$ cat src/rtl/serial_tx.sv
// serial_tx: valid/ready word in, start + LSB-first data (+ even parity with SERIAL_TX_PARITY_EN) + stop out on tx_line.
// tx_line falls the cycle after the handshake; ready only in IDLE or the last STOP cycle (no queue, producer holds).
module serial_tx #(
  parameter int DATA_W       = 8,
  parameter int CLKS_PER_BIT = 4
) (
  input  logic              clk,
  input  logic              rst,
  input  logic              tx_valid,
  input  logic [DATA_W-1:0] tx_data,
  output logic              tx_ready,
  output logic              tx_line,
  output logic              busy
);

  localparam int DIV_W = (CLKS_PER_BIT > 1) ? $clog2(CLKS_PER_BIT) : 1;
  localparam int BIT_W = (DATA_W > 1) ? $clog2(DATA_W) : 1;
  localparam logic [DIV_W-1:0] DIV_LAST = DIV_W'(CLKS_PER_BIT - 1);
  localparam logic [BIT_W-1:0] BIT_LAST = BIT_W'(DATA_W - 1);

`ifdef SERIAL_TX_PARITY_EN
  typedef enum logic [2:0] {IDLE, START, DATA, PARITY, STOP} state_t;
`else
  typedef enum logic [1:0] {IDLE, START, DATA, STOP} state_t;
`endif

  state_t            state_q, state_d;
  logic [DIV_W-1:0]  div_q, div_d;
  logic [BIT_W-1:0]  bit_q, bit_d;
  logic [DATA_W-1:0] shift_q, shift_d;
  logic              line_q, line_d;
  logic              ready_q, ready_d;
  logic              busy_q, busy_d;
`ifdef SERIAL_TX_PARITY_EN
  logic              parity_q, parity_d;
`endif

  logic              hs;
  logic              bit_end;
  logic [DATA_W-1:0] shifted;

  always_comb begin
    state_d = state_q;
    bit_d   = bit_q;
    shift_d = shift_q;
    line_d  = line_q;
`ifdef SERIAL_TX_PARITY_EN
    parity_d = parity_q;
`endif
    hs      = tx_valid & ready_q;
    bit_end = (div_q == DIV_LAST);
    shifted = shift_q >> 1;
    div_d   = bit_end ? '0 : div_q + DIV_W'(1);

    case (state_q)
      IDLE: begin
        div_d = '0;
      end
      START: begin
        if (bit_end) begin
          state_d = DATA;
          line_d  = shift_q[0];
        end
      end
      DATA: begin
        if (bit_end) begin
          if (bit_q == BIT_LAST) begin
            bit_d = '0;
`ifdef SERIAL_TX_PARITY_EN
            state_d = PARITY;
            line_d  = parity_q;
`else
            state_d = STOP;
            line_d  = 1'b1;
`endif
          end else begin
            bit_d   = bit_q + BIT_W'(1);
            shift_d = shifted;
            line_d  = shifted[0];
          end
        end
      end
`ifdef SERIAL_TX_PARITY_EN
      PARITY: begin
        if (bit_end) begin
          state_d = STOP;
          line_d  = 1'b1;
        end
      end
`endif
      STOP: begin
        if (bit_end) state_d = IDLE;
      end
      default: state_d = IDLE;
    endcase

    // ready_q is only high in IDLE or the last STOP cycle, so hs covers both entry points
    if (hs) begin
      state_d = START;
      shift_d = tx_data;
      line_d  = 1'b0;
      div_d   = '0;
      bit_d   = '0;
`ifdef SERIAL_TX_PARITY_EN
      parity_d = ^tx_data;
`endif
    end

    ready_d = (state_d == IDLE) || ((state_d == STOP) && (div_d == DIV_LAST));
    busy_d  = (state_d != IDLE);
  end

  always_ff @(posedge clk or posedge rst) begin
    if (rst) begin
      state_q  <= IDLE;
      div_q    <= '0;
      bit_q    <= '0;
      shift_q  <= '0;
      line_q   <= 1'b1;
      ready_q  <= 1'b1;
      busy_q   <= 1'b0;
`ifdef SERIAL_TX_PARITY_EN
      parity_q <= 1'b0;
`endif
    end else begin
      state_q  <= state_d;
      div_q    <= div_d;
      bit_q    <= bit_d;
      shift_q  <= shift_d;
      line_q   <= line_d;
      ready_q  <= ready_d;
      busy_q   <= busy_d;
`ifdef SERIAL_TX_PARITY_EN
      parity_q <= parity_d;
`endif
    end
  end

  assign tx_line  = line_q;
  assign tx_ready = ready_q;
  assign busy     = busy_q;

endmodule
$ cat config.mk
export PLATFORM = ihp-sg13g2
export DESIGN_NAME = serial_tx
export DESIGN_NICKNAME = d
export VERILOG_FILES = /design/src/rtl/serial_tx.sv
export SDC_FILE = /design/constraint.sdc
export NUM_CORES = 1
export LEC_CHECK = 0
export BUFFER_PORTS_ARGS = -buffer_cell sg13g2_buf_2
export CORE_AREA = 24 24 87 90
export DETAILED_ROUTE_END_ITERATION = 10
export DIE_AREA = 0 0 111 114
export PLACE_DENSITY_LB_ADDON = 0.05
export SLEW_MARGIN = 20
export SYNTH_ARGS = -nofsm -noshare
export SYNTH_HDL_FRONTEND = slang
export SYNTH_SLANG_ARGS = --single-unit
$ cat constraint.sdc
create_clock -name clk -period 1 [get_ports clk]
set_input_delay 0.1 -clock clk [delete_from_list [all_inputs] [get_ports clk]]
set_output_delay 0.1 -clock clk [all_outputs]
set_load 0.1 [all_outputs]
* After elaboration in Yosys (flattened, before gate mapping) *
Cells that the tools add are included.

operators by class
  divide/modulo/power cells = 0
  add/subtract/negate cells = 2
  equality and inequality tests = 10
  reduce and logical (&&, ||, !) cells = 11
  shifts and indexed selects = 0
  magnitude comparators = 0
  multiply operators = 0
  multiplexer cells = 22
  bitwise operators = 1

operator list
  kind                                                  count
  2-to-1 mux 8 bit                                      4
  2-to-1 mux 2 bit                                      8
  2-to-1 mux 3 bit                                      4
  equality test 2 bit (second input constant)           5
  inequality test 3 bit (second input constant)         2
  case mux 2 bit (3 select lines)                       1
  AND reduction 3 bit                                   2
  nonzero test 2 bit                                    3
  logical NOT 2 bit                                     2
  2-to-1 mux 1 bit                                      4
  adder 3 x 1 -> 3 bit (second input constant)          1
  equality test 3 bit (second input constant)           1
  nonzero test 3 bit                                    1
  adder 2 x 1 -> 2 bit (second input constant)          1
  equality test 2 x 1 -> 1 bit (second input constant)  1
  inequality test 2 bit (second input constant)         1
  case mux 1 bit (2 select lines)                       1
  AND reduction 2 bit                                   1
  AND 1 bit                                             1
  logical AND 1 bit                                     1
  logical OR 1 bit                                      1

storage, ports and cells
  memories = 0
  bits in latches = 0
  ROM bits = 0
  bits of input ports = 11
  logic and storage cells = 53
  memory bits (writable) = 0
  output and inout bits = 3
  bits in registers = 18

* Logic depth before layout (Yosys ltp) *
Gate-level depths: netlist of run 1.

  depth after elaboration = 8
  depth in mapped cells = 6
  mapped depth without buffers = 4

* Worst setup path after synthesis of run 1 *
No wires, ideal clock.

  path kind = flip-flop to flip-flop
  start point = register ready_q, in the netlist tx_ready
  end point = register shift_q[1]
  period minus slack after synthesis = 1124 ps
  stages on the path, launching flop included = 5
  arrival time = 1006 ps
  required time = 882 ps
  path buffers = 1
  library setup time = 118 ps
  path slack = -124 ps
  path through = dfrbpq_1 > inv_1 > nand2_1 > buf_1 > mux2_1

on the way
  cells in the longest elaborated chain, start to end = 3
  elaborated cells between the ends (all ways) = 6

ends and longest elaborated chain
  element                                                                       RTL line  text
  from (decl)                                                                   32        logic ready_q, ready_d;
  from (signal assigned)                                                        131       ready_q <= ready_d;
  AND 1 bit *                                                                   50        hs = tx_valid & ready_q;
  inequality test 2 bit (no source line) or nonzero test 2 bit (tied branches)  -
  AND reduction 3 bit (no source line)                                          -
  to (signal assigned)                                                          129       shift_q <= shift_d;
  to (decl)                                                                     30        logic [DATA_W-1:0] shift_q, shift_d;

Every way passes the cells marked *; elsewhere a longest branch is shown, timed or not.
A chain may end at the register's enable or synchronous reset.

* Final worst setup path of run 1 *
  start point = register bit_q[2]
  end point = register shift_q[2]

on the way
  cells in the longest elaborated chain, start to end = 3

ends and longest elaborated chain
  element                                 RTL line  text
  from (decl)                             29        logic [BIT_W-1:0] bit_q, bit_d;
  from (signal assigned)                  128       bit_q <= bit_d;
  equality test 3 bit                     67        if (bit_q == BIT_LAST) begin
  inequality test 2 bit (no source line)  -
  AND reduction 3 bit (no source line)    -

Every way passes these cells.

==> results of run 1 <==
[cell usage after synthesis, types with 2 or more instances]
cell / count / area (sq um)
sg13g2_nand3_1: 2 / 18.14
sg13g2_nor2_1: 7 / 50.80
sg13g2_dfrbpq_1: 18 / 881.8
sg13g2_xor2_1: 2 / 29.03
sg13g2_mux2_1: 14 / 254.0
sg13g2_nor3_1: 2 / 18.14
sg13g2_and3_1: 3 / 38.10
sg13g2_inv_1: 5 / 27.22
sg13g2_nand2_1: 4 / 29.03
sg13g2_nor2b_1: 2 / 18.14
sg13g2_o21ai_1: 4 / 36.29
sg13g2_xnor2_1: 3 / 43.55
sg13g2_and2_1: 2 / 18.14
sg13g2_nor4_1: 2 / 21.77
[through the flow]
stage / cells / total power (uW) / TNS, ps / util (%) / setup slack, ps
detailed placement: 102 / 2207 / -799.6 / 46.37 / -122.7
finish: 110 / 2462 / 0 / 48.47 / 91.62
CTS: 110 / 2483 / 0 / 48.23 / 58.09
global route: 110 / 2615 / 0 / 48.47 / 6.114
global placement: 102 / 2199 / -556.9 / 46.37 / -90.64
floorplan: 78 / 2032 / 0 / - / 59.84
[kinds of logic after synthesis]
| kind of cell | count (synthesis) |
|---|---|
| AND/OR/NAND/NOR | 27 |
| AO/OA/AOI/OAI | 6 |
| flip-flops | 18 |
| buffers and inverters | 8 |
| XOR/XNOR | 5 |
| multiplexers | 14 |
[sequential cells by signal, indices dropped and copies added, names as in the netlist]
| register | count |
|---|---|
| bit_q | 3 |
| shift_q | 8 |
| busy | 1 |
| tx_line | 1 |
| tx_ready | 1 |
| state_q | 2 |
| div_q | 2 |
[layout make-up]
cell class / instances / share of cell area [%]
clock buffers: 5 / 2.461
clock inverters: 2 / 0.5906
inverters: 5 / 1.575
multi-input cells: 52 / 34.25
flip-flops and latches: 18 / 47.83
repair buffers: 28 / 13.29
[metal layers]
layer | vias up | track usage, % | routed length, microns
Metal5 | - | 0 | 0
Metal1 | 345 | - | -
Metal4 | 0 | 0 | 10
Metal2 | 249 | 7.944 | 1354
Metal3 | 6 | 5.371 | 1177
[worst max-delay path: cells and delay by family (launching register included)]
kind | cells | cell delay, ps
buffers and inverters | 1 | 90
AND/OR/NAND/NOR | 2 | 230
flip-flops | 1 | 200
multiplexers | 2 | 270
[what timing repair did]
| item | in CTS | in global routing |
|---|---|---|
| setup buffers | 1 | 0 |
| hold buffers | 0 | 0 |
| endpoints found under the setup margin | 7 | 4 |
| resized for setup | 0 | 1 |
[power groups by stage]
stage | Combinational (uW) | Clock [uW] | Sequential (uW)
5_1_grt | 822 | 319 | 1470
6_report | 740 | 275 | 1450
3_3_place_gp | 731 | 0 | 1470
2_1_floorplan | 503 | 0 | 1530
4_1_cts | 745 | 285 | 1450
3_5_place_dp | 740 | 0 | 1470
[final timing paths]
path,to,from,cells after the start
setup / recovery,shift_q[2]$_DFFE_PP0P_,bit_q[2]$_DFFE_PP0P_,5
hold / removal,shift_q[7]$_DFFE_PP0P_,tx_data[7],3
setup reg to reg,shift_q[2]$_DFFE_PP0P_,bit_q[2]$_DFFE_PP0P_,5
hold reg to reg,shift_q[7]$_DFFE_PP0P_,shift_q[7]$_DFFE_PP0P_,2
max in group asynchronous,shift_q[1]$_DFFE_PP0P_,rst,3
min in group asynchronous,div_q[1]$_DFF_PP0_,rst,2
==> impl_table.tex, run 1 <==
\begin{tabular}{lr}
\hline
Metric & Value \\
\hline
\multicolumn{2}{l}{\textbf{Outcome}} \\
Result of the run & finished, final reports clean \\
\multicolumn{2}{l}{\textbf{Worst setup path}} \\
Most frequent CP cell & sg13g2\_mux2\_1 \\
FF-to-FF setup slack & roughly 92 ps \\
Cell type of the slowest stage on the worst timing path & sg13g2\_dfrbpq\_1 \\
Cell Chain, Critical Path & and3\_1 > nand3b\_1 > buf\_8 > mux2\_1 > mux2\_1 \\
Worst EP arrival & between 900 and 1000 ps \\
Critical path launch point type & flop \\
Kind of critical path & flop to flop \\
Crit Path Max Fanout & 8 \\
Max stage delay on crit path & roughly 200 ps \\
Crit end category & flop \\
Worst path required time & around 1100 ps \\
\multicolumn{2}{l}{\textbf{Worst hold path}} \\
Kind of path behind the tightest hold check & input port to flop \\
\multicolumn{2}{l}{\textbf{Synth}} \\
Nets in the synthesized netlist & 89 \\
Post-Synthesis Cell Area & $\sim$1600 sq um \\
Flops \& latches, synth & 18 \\
Syn. warnings & 1 \\
Cells after synthesis & just under 80 \\
Xor and xnor fraction of the mapped netlist area & between 4 and 5\% \\
Top FF cell, synth & sg13g2\_dfrbpq\_1 \\
Synthesized-area fraction occupied by ao, oa, aoi and oai cells & around 3.5\% \\
Largest family of logic cells by synthesized area & multiplexers \\
Unique masters post-synth & 22 \\
Share of the yosys chip area belonging to registers & 55.61\% \\
Fraction of the mapped netlist area in simple logic gates & 15.68\% \\
Multiplexer share of the synthesized area & $\sim$16\% \\
Mean area per synthesized cell & 20.33 sq um \\
\multicolumn{2}{l}{\textbf{STA}} \\
Hold violation count in the final report & 0 \\
Final max-slew violation count & 0 \\
Worst-case hold slack & 72.67 ps \\
Timing-limited maximum frequency & 1101 MHz \\
Total of endpoints with negative setup slack in the final report & 0 \\
Setup repair after global routing missed its margin & no \\
Fin Clk Skew & 10.19 ps \\
Slew of the pin with the lowest slew margin & 240.6 ps \\
Minimum period implied by the final worst setup slack & between 900 and 1000 ps \\
Slew margin rel. & about 90\% \\
Pins over their fanout limit & 0 \\
Final cycle utilization of the critical path & approximately nine tenths \\
\multicolumn{2}{l}{\textbf{Power}} \\
Design internal power & between 1500 and 2000 uW \\
Clock group share of total power & between 10\% and 20\% \\
Part of the power in combinational logic & 30.0\% \\
Sw Share & between 20\% and 30\% \\
Portion of total power attributed to sequential cells & between 50\% and 60\% \\
Worst IR Drop VDD & roughly 5.8 mV \\
Leakage power summed over all cells & 0.1298 uW \\
Switch Pwr & around 650 uW \\
PD cells & roughly 1300 nW/um\^{}2 \\
\multicolumn{2}{l}{\textbf{Layout}} \\
Fill cell total of the finished layout & $\sim$230 \\
Area of combinational cells with multiple inputs & $\sim$630 sq um \\
Finished layout cell area & 1843 sq um \\
Synth-to-layout area growth & 16.25\% \\
Register cell area after layout & between 800 and 900 sq um \\
Diodes inserted & 0 \\
Most common cell after layout, fill and taps aside & sg13g2\_buf\_2 \\
Final layout net count & around 120 \\
Share of final-layout standard cells stronger than drive strength 1 & 20.00\% \\
Commonest cells after routing, fill and taps aside & 19 x sg13g2\_buf\_2, 18 x sg13g2\_dfrbpq\_1, 14 x sg13g2\_mux2\_1 \\
\multicolumn{2}{l}{\textbf{Route}} \\
WL per Instance & 23.11 microns \\
Mean number of vias per cell & about 5.5 \\
DRC violations left & 0 \\
Number of DRC violations after detailed-routing iteration 0 & 46 \\
Wirelength, routed & roughly 2.5 mm \\
Total via count in the routed design & 600 \\
Detailed Routing Iterations Pass 1 & 4 \\
ANT nets after route & 0 \\
\multicolumn{2}{l}{\textbf{Placed design}} \\
Area after detailed placement & between 1500 and 2000 sq um \\
Number of buffer cells added on primary ports & 13 \\
Final HPWL DP & between 1.5 and 2 mm \\
Final weighted congestion in routability-driven placement & around 0.48 \\
\multicolumn{2}{l}{\textbf{GRT}} \\
Initial antenna violation count & 0 \\
Total track usage & $\sim$3.2\% \\
Via count of the first global-routing pass & 704 \\
First-pass GRT wire length & between 4 and 5 mm \\
Leftover overflow at the end of global routing & 0 \\
Largest net degree at the start of global routing & 9 \\
\multicolumn{2}{l}{\textbf{Clock network}} \\
CTS tree & built \\
Insertion delay of the later-clocked pin in the worst-skew pair & about 200 ps \\
Largest buffer count on any clock path & 2 \\
H-tree level count & 2 \\
CTS root buf & sg13g2\_buf\_2 \\
Clock edge transition at the registers on the reported setup and hold paths & 60 ps \\
Clock Sink Count & 18 \\
CTS buffer count & 5 \\
\multicolumn{2}{l}{\textbf{Die}} \\
Number of tap instances & 0 \\
Overall die area & $\sim$13,000 sq um \\
Die Wd & 111 microns \\
Boundary Pins & 14 \\
Initial cell density of the core & about two fifths \\
Number of standard-cell rows in the floorplan & 16 \\
Core ar. & approximately 3800 sq um \\
Die H & 114 microns \\
\multicolumn{2}{l}{\textbf{Flow run}} \\
Number of max-cap violations & 0 \\
\hline
\end{tabular}
No activity file was read; power rests on OpenSTA's default activity.
==> run 2, diff against run 1 <==
--- a/config.mk
+++ b/config.mk
@@ -6,6 +6,9 @@
 export NUM_CORES = 1
 export LEC_CHECK = 0
 export BUFFER_PORTS_ARGS = -buffer_cell sg13g2_buf_2
+export CAP_MARGIN = 20
+export CELL_PAD_IN_SITES_DETAIL_PLACEMENT = 1
+export CELL_PAD_IN_SITES_GLOBAL_PLACEMENT = 1
 export CORE_AREA = 24 24 87 90
 export DETAILED_ROUTE_END_ITERATION = 10
 export DIE_AREA = 0 0 111 114
==> run 2 against run 1 <==
Non-clock buffer count is the same. Largest cell class unchanged. Final cell count did not move. Largest power group unchanged. First-iteration DRC count decreased by 4.3%. Highest routed layer unchanged. Critical path type unchanged.
==> impl_table.tex, run 2 (synthesis gave the netlist of run 1 again) <==
\begin{tabular}{lr}
\hline
Metric & Value \\
\hline
\multicolumn{2}{l}{\textbf{Worst setup path}} \\
Critical path launch point type & flop \\
Kind of critical path & flop to flop \\
FF-to-FF setup slack & between 90 and 100 ps \\
Cell Chain, Critical Path & and3\_1 > nand3b\_1 > buf\_8 > mux2\_1 > mux2\_1 \\
Worst EP arrival & a little under 1000 ps \\
Crit Path Max Fanout & 8 \\
Cell type of the slowest stage on the worst timing path & sg13g2\_dfrbpq\_1 \\
Most frequent CP cell & sg13g2\_mux2\_1 \\
Worst path required time & about 1100 ps \\
Crit end category & flop \\
Max stage delay on crit path & $\sim$210 ps \\
\multicolumn{2}{l}{\textbf{Route}} \\
Mean number of vias per cell & 5.655 \\
Number of DRC violations after detailed-routing iteration 0 & 44 \\
Total via count in the routed design & 622 \\
ANT nets after route & 0 \\
WL per Instance & 24.87 microns \\
Wirelength, routed & between 2 and 3 mm \\
DRC violations left & 0 \\
Detailed Routing Iterations Pass 1 & 4 \\
\multicolumn{2}{l}{\textbf{Die}} \\
Number of tap instances & 0 \\
Boundary Pins & 14 \\
Die H & 114 microns \\
Core ar. & between 3000 and 4000 sq um \\
Initial cell density of the core & roughly two fifths \\
Die Wd & around 110 microns \\
Overall die area & roughly 13,000 sq um \\
Number of standard-cell rows in the floorplan & 16 \\
\multicolumn{2}{l}{\textbf{STA}} \\
Slew of the pin with the lowest slew margin & around 220 ps \\
Slew margin rel. & 91.32\% \\
Timing-limited maximum frequency & approximately 1100 MHz \\
Total of endpoints with negative setup slack in the final report & 0 \\
Worst setup slack after layout & roughly 90 ps \\
Pins over their fanout limit & 0 \\
Final cycle utilization of the critical path & approximately nine tenths \\
Final max-slew violation count & 0 \\
Hold violation count in the final report & 0 \\
Fin Clk Skew & a little under 7 ps \\
Minimum period implied by the final worst setup slack & $\sim$910 ps \\
\multicolumn{2}{l}{\textbf{Layout}} \\
Diodes inserted & 0 \\
Synth-to-layout area growth & 17.28\% \\
Flip-flop count of the largest register after layout & 8 \\
Share of final-layout standard cells stronger than drive strength 1 & a little under a quarter \\
Largest reg by FF count & shift\_q \\
Most common cell after layout, fill and taps aside & sg13g2\_buf\_2 \\
Core occupancy in the finished layout & 48.90\% \\
Filler-free cell count of the finished design & 110 \\
Final layout net count & about 120 \\
Commonest cells after routing, fill and taps aside & 21 x sg13g2\_buf\_2, 17 x sg13g2\_dfrbpq\_1, 14 x sg13g2\_mux2\_1 \\
Largest registers & shift\_q: 8 flops, bit\_q: 3 flops \\
\multicolumn{2}{l}{\textbf{Clock network}} \\
H-tree level count & 2 \\
Number of buffers inserted for hold repair after clock tree synthesis & 0 \\
CTS tree & built \\
Insertion delay of the later-clocked pin in the worst-skew pair & 190 ps \\
Clock edge transition at the registers on the reported setup and hold paths & 60 ps \\
Largest buffer count on any clock path & 2 \\
CTS buffer count & 5 \\
Clock Sink Count & 18 \\
CTS root buf & sg13g2\_buf\_2 \\
\multicolumn{2}{l}{\textbf{Placed design}} \\
Final HPWL DP & approximately 2.1 mm \\
Inst Count DP & slightly above 100 \\
Number of buffer cells added on primary ports & 13 \\
Pre-CTS worst setup slack & -105.3 ps \\
Final weighted congestion in routability-driven placement & 0.4776 \\
\multicolumn{2}{l}{\textbf{GRT}} \\
Total track usage & under 10\% \\
Initial antenna violation count & 0 \\
Largest net degree at the start of global routing & 9 \\
Via count of the first global-routing pass & 713 \\
First-pass GRT wire length & 4.586 mm \\
Leftover overflow at the end of global routing & 0 \\
\multicolumn{2}{l}{\textbf{Worst hold path}} \\
Kind of path behind the tightest hold check & input port to flop \\
\multicolumn{2}{l}{\textbf{Power}} \\
Worst IR Drop VDD & between 5 and 6 mV \\
Leakage power summed over all cells & around 0.12 uW \\
PD cells & $\sim$1300 nW/um\^{}2 \\
Design Power & between 2000 and 2500 uW \\
\multicolumn{2}{l}{\textbf{Outcome}} \\
Result of the run & finished, final reports clean \\
\multicolumn{2}{l}{\textbf{Flow run}} \\
Number of max-cap violations & 0 \\
\hline
\end{tabular}
-- run 2: changes by cell type in the layout (fill, tap and decap cells not counted) --
cell / change
sg13g2_buf_1: -2
sg13g2_buf_2: +2
sg13g2_dfrbpq_1: -1
sg13g2_dfrbpq_2: +1
sg13g2_nor4_1: -1
sg13g2_nor4_2: +1
-- run 2: path summary, 6_finish.rpt --
path,cells after the start,end,from
setup / recovery,5,shift_q[1]$_DFFE_PP0P_,bit_q[0]$_DFFE_PP0P_
hold / removal,3,shift_q[7]$_DFFE_PP0P_,tx_data[7]
setup reg to reg,5,shift_q[1]$_DFFE_PP0P_,bit_q[0]$_DFFE_PP0P_
hold reg to reg,2,shift_q[7]$_DFFE_PP0P_,shift_q[7]$_DFFE_PP0P_
max in group asynchronous,3,shift_q[3]$_DFFE_PP0P_,rst
min in group asynchronous,2,busy$_DFF_PP0_,rst
-- run 2: per-stage QoR --
| step | TNS, ps | hold slack (ps) | cell area, sq um |
|---|---|---|---|
| final | 0 | 82.31 | 1860 |
| after global routing | -0.06706 | 70.70 | 1860 |
| after CTS | 0 | 75.05 | 1834 |
| after detailed placement | -709.1 | 281.8 | 1764 |
| after global placement | -595.2 | 276.7 | 1764 |
| after floorplan | 0 | 210.3 | 1588 |
-- run 2: area by class of cell --
type | instances | area [sq um]
Clock buffer | 5 | 45.36
Sequential cell | 18 | 883.6
Clock inverter | 2 | 10.89
Timing Repair Buffer | 28 | 248.6
Multi-Input combinational cell | 52 | 642.3
Inverter | 5 | 29.03
Fill cell | 263 | 1943
-- run 2: worst max-delay path: cells and delay by family (launching register included) --
kind / cells / cell delay [ps]
buffers and inverters: 1 / 90
DFF: 1 / 210
muxes: 2 / 280
and+or+nand+nor: 2 / 210
-- run 2: timing repair --
action | 4_1_cts | 5_1_grt
endpoints found under the setup margin | 7 | 10
resized for setup | 0 | 5
pin swaps | 1 | 0
setup buffers | 1 | 0
-- run 2: metal layers --
| metal | vias up | GRT usage [%] | share of wire [%] | routed length, microns |
|---|---|---|---|---|
| Metal3 | 9 | 5.485 | 46 | 1254 |
| Metal5 | - | 0 | 0 | 0 |
| Metal1 | 344 | - | - | - |
| Metal2 | 269 | 8.677 | 52 | 1426 |
| Metal4 | 0 | 0 | 2.0 | 55 |
-- run 2: report_power, final --
group | switching [uW] | internal, uW | total (uW)
clock network | 162 | 105 | 267
registers | 88.3 | 1360 | 1450
logic | 416 | 349 | 766
total | 666 | 1820 | 2480
==> run 3, diff against run 2 <==
--- a/config.mk
+++ b/config.mk
@@ -5,13 +5,14 @@
 export SDC_FILE = /design/constraint.sdc
 export NUM_CORES = 1
 export LEC_CHECK = 0
+export ABC_AREA = 1
 export BUFFER_PORTS_ARGS = -buffer_cell sg13g2_buf_2
 export CAP_MARGIN = 20
 export CELL_PAD_IN_SITES_DETAIL_PLACEMENT = 1
 export CELL_PAD_IN_SITES_GLOBAL_PLACEMENT = 1
-export CORE_AREA = 24 24 87 90
+export CORE_MARGIN = 24
+export CORE_UTILIZATION = 43
 export DETAILED_ROUTE_END_ITERATION = 10
-export DIE_AREA = 0 0 111 114
 export PLACE_DENSITY_LB_ADDON = 0.05
 export SLEW_MARGIN = 20
 export SYNTH_ARGS = -nofsm -noshare
==> run 3 against run 2 <==
Worst hold slack improved by 0.83 ps. Utilization increased by 5.8 points. Via count up 28%. Sequential share of layout area is 1.2 points lower. Critical path depth is 2 higher. Total power up 4.8%. Synthesized cell count increased by 47%.
==> impl_table.tex, run 3 <==
\begin{tabular}{lr}
\hline
Metric & Value \\
\hline
\multicolumn{2}{l}{\textbf{Outcome}} \\
Result of the run & finished, final reports clean \\
\multicolumn{2}{l}{\textbf{Die}} \\
Overall die area & 12,130 sq um \\
Die Wd & 110.1 microns \\
Boundary Pins & 14 \\
Number of standard-cell rows in the floorplan & 15 \\
Number of tap instances & 0 \\
Initial cell density of the core & 47.29\% \\
Die H & 110.1 microns \\
Core ar. & around 3500 sq um \\
\multicolumn{2}{l}{\textbf{Synth}} \\
Largest family of logic cells by synthesized area & simple AND/OR/NAND/NOR gates \\
Synthesized-area fraction occupied by ao, oa, aoi and oai cells & approximately 11\% \\
Flops \& latches, synth & 18 \\
Unique masters post-synth & 16 \\
Most frequent cell after synthesis & sg13g2\_nand2\_1 \\
Post-Synthesis Cell Area & roughly 1700 sq um \\
Cell type with the highest aggregate area in the netlist & sg13g2\_dfrbpq\_1 \\
Cells after synthesis & about 120 \\
Area share of the leading cell type in the synthesized netlist & between 50\% and 60\% \\
Synth top area cells & sg13g2\_dfrbpq\_1 53\%, sg13g2\_nand2\_1 11\%, sg13g2\_o21ai\_1 9.3\% \\
Mean area per synthesized cell & roughly 14 sq um \\
Xor and xnor fraction of the mapped netlist area & less than 1\% \\
Most used standard cells in the synthesized netlist & 25 x sg13g2\_nand2\_1, 20 x sg13g2\_inv\_1, 18 x sg13g2\_dfrbpq\_1 \\
Nets in the synthesized netlist & roughly 130 \\
Fraction of the mapped netlist area in simple logic gates & between 20 and 25\% \\
Multiplexer share of the synthesized area & 0\% \\
Syn. warnings & 1 \\
Top FF cell, synth & sg13g2\_dfrbpq\_1 \\
Share of the yosys chip area belonging to registers & between 50 and 60\% \\
\multicolumn{2}{l}{\textbf{Clock network}} \\
CTS buffer count & 5 \\
Clock edge transition at the registers on the reported setup and hold paths & 60 ps \\
Insertion delay of the later-clocked pin in the worst-skew pair & around 190 ps \\
CTS tree & built \\
CTS root buf & sg13g2\_buf\_2 \\
Largest buffer count on any clock path & 2 \\
H-tree level count & 2 \\
Clock Sink Count & 18 \\
\multicolumn{2}{l}{\textbf{Worst setup path}} \\
Cell type of the slowest stage on the worst timing path & sg13g2\_dfrbpq\_2 \\
Kind of critical path & flop to flop \\
Worst setup path endpoint & shift\_q[1]\$\_DFFE\_PP0P\_ \\
Most frequent CP cell & sg13g2\_o21ai\_1 \\
Max stage delay on crit path & about 230 ps \\
Worst EP arrival & approximately 1000 ps \\
FF-to-FF setup slack & just over 70 ps \\
Critical R2R Capture & shift\_q[1]\$\_DFFE\_PP0P\_ \\
R2R cell count & 7 \\
Cell Chain, Critical Path & inv\_4 > nor2\_2 > nand2\_2 > o21ai\_1 > buf\_2 > buf\_1 > o21ai\_1 \\
Critical R2R Launch & state\_q[1]\$\_DFF\_PP0\_ \\
Worst setup path startpoint & state\_q[1]\$\_DFF\_PP0\_ \\
Crit end category & flop \\
Worst path required time & approximately 1100 ps \\
Critical path launch point type & flop \\
Crit Path Max Fanout & 8 \\
\multicolumn{2}{l}{\textbf{Route}} \\
Number of DRC violations after detailed-routing iteration 0 & 31 \\
WL per Instance & roughly 22 microns \\
ANT nets after route & 0 \\
DRC violations left & 0 \\
Mean number of vias per cell & around 5.6 \\
Wirelength, routed & about 3.1 mm \\
Total via count in the routed design & just under 800 \\
Detailed Routing Iterations Pass 1 & 4 \\
\multicolumn{2}{l}{\textbf{STA}} \\
Slew margin rel. & approximately 91\% \\
Total of endpoints with negative setup slack in the final report & 0 \\
Hold violation count in the final report & 0 \\
Final max-slew violation count & 0 \\
Pins over their fanout limit & 0 \\
Slew of the pin with the lowest slew margin & approximately 220 ps \\
Post-Route Setup TNS & 0 ps \\
Final cycle utilization of the critical path & between 90\% and 100\% \\
Timing-limited maximum frequency & approximately 1100 MHz \\
Minimum period implied by the final worst setup slack & 927.4 ps \\
Fin Clk Skew & 8.687 ps \\
\multicolumn{2}{l}{\textbf{GRT}} \\
Via count of the first global-routing pass & 860 \\
Largest net degree at the start of global routing & 9 \\
Total track usage & about 3.8\% \\
Leftover overflow at the end of global routing & 0 \\
Initial antenna violation count & 0 \\
First-pass GRT wire length & around 5.2 mm \\
\multicolumn{2}{l}{\textbf{Power}} \\
PD cells & roughly 1400 nW/um\^{}2 \\
Worst IR Drop VDD & roughly 14 mV \\
Design Power & 2602 uW \\
Leakage power summed over all cells & slightly above 0.09 uW \\
\multicolumn{2}{l}{\textbf{Layout}} \\
Synth-to-layout area growth & 15.63\% \\
Largest registers & shift\_q: 8 flops, bit\_q: 3 flops \\
Final layout net count & 154 \\
Filler-free cell count of the finished design & between 100 and 150 \\
Share of final-layout standard cells stronger than drive strength 1 & a little over a quarter \\
Flip-flop count of the largest register after layout & 8 \\
Diodes inserted & 0 \\
Commonest cells after routing, fill and taps aside & 24 x sg13g2\_nand2\_1, 21 x sg13g2\_inv\_1, 20 x sg13g2\_buf\_2 \\
Largest reg by FF count & shift\_q \\
Most common cell after layout, fill and taps aside & sg13g2\_nand2\_1 \\
\multicolumn{2}{l}{\textbf{Worst hold path}} \\
Kind of path behind the tightest hold check & input port to flop \\
\multicolumn{2}{l}{\textbf{Placed design}} \\
Number of buffer cells added on primary ports & 13 \\
Inst Count DP & roughly 130 \\
Final HPWL DP & 2.397 mm \\
Final weighted congestion in routability-driven placement & 0.4738 \\
\multicolumn{2}{l}{\textbf{Flow run}} \\
Number of max-cap violations & 0 \\
\hline
\end{tabular}
-- run 3: changes by cell type after synthesis, sizes merged, moves of 4 or more --
cell	change
inv	+18
mux2	-14
nand2	+26
nor2	+4
o21ai	+13
-- run 3: cells by family after synthesis --
family / after synthesis
buffers and inverters: 25
AOI/OAI and AO/OA: 20
xor gates and xnor gates: 1
and+or+nand+nor: 51
DFF: 18
-- run 3: per-layer routing --
metal   track usage [%]  up-vias  wire length (microns)
Metal5                0        -                      1
Metal4                0        2                     65
Metal3            6.062       16                   1303
Metal2            9.669      356                   1727
Metal1                -      421                      -
-- run 3: through the flow --
step	setup WS, ps	utilization (%)	hold slack [ps]	instance area [sq um]
floorplan	12.04	-	199.4	1662
global placement	83.26	51.58	276.9	1811
detailed placement	-0.9198	51.58	283.2	1811
CTS	14.24	53.23	71.70	1869
global route	-29.89	54.68	86.45	1920
finish	72.64	54.68	83.14	1920
-- run 3: worst min-delay path by stage --
stage	start	to	slack, ps	cells after the start
floorplan	tx_data[7]	shift_q[7]$_DFFE_PP0P_	200	2
global placement	tx_data[7]	shift_q[7]$_DFFE_PP0P_	280	3
detailed placement	tx_data[7]	shift_q[7]$_DFFE_PP0P_	280	3
CTS	tx_data[7]	shift_q[7]$_DFFE_PP0P_	70	3
global route	tx_data[7]	shift_q[7]$_DFFE_PP0P_	90	3
finish	tx_data[7]	shift_q[7]$_DFFE_PP0P_	80	3
-- run 3: power by group --
part	internal, uW	switching (uW)	total, uW
Sequential	1380	90.0	1470
Clock	105	163	268
Combinational	280	581	861
-- run 3: area by class of cell --
| cell class | count | area [sq um] |
|---|---|---|
| clock buffer | 5 | 45.36 |
| clock inverter | 2 | 10.89 |
| fill | 265 | 1591 |
| inverter | 23 | 139.7 |
| multi-input combinational | 72 | 616.9 |
| sequential | 18 | 889.1 |
| timing repair buffer | 23 | 217.7 |
-- run 3: repair_timing --
| item | in CTS | in global routing |
|---|---|---|
| setup endpoints to repair | 1 | 10 |
| gates resized for setup | 1 | 10 |
| setup buffers | 0 | 3 |
| hold buffers | 0 | 0 |
| cloned | 0 | 0 |
| pin swaps | 0 | 0 |
-- run 3: critical path, delay by kind of cell, from the launching register on --
kind	cells	cell delay, ps
flops	1	230
simple gates	2	140
compound gates	2	170
buf+inv	3	270
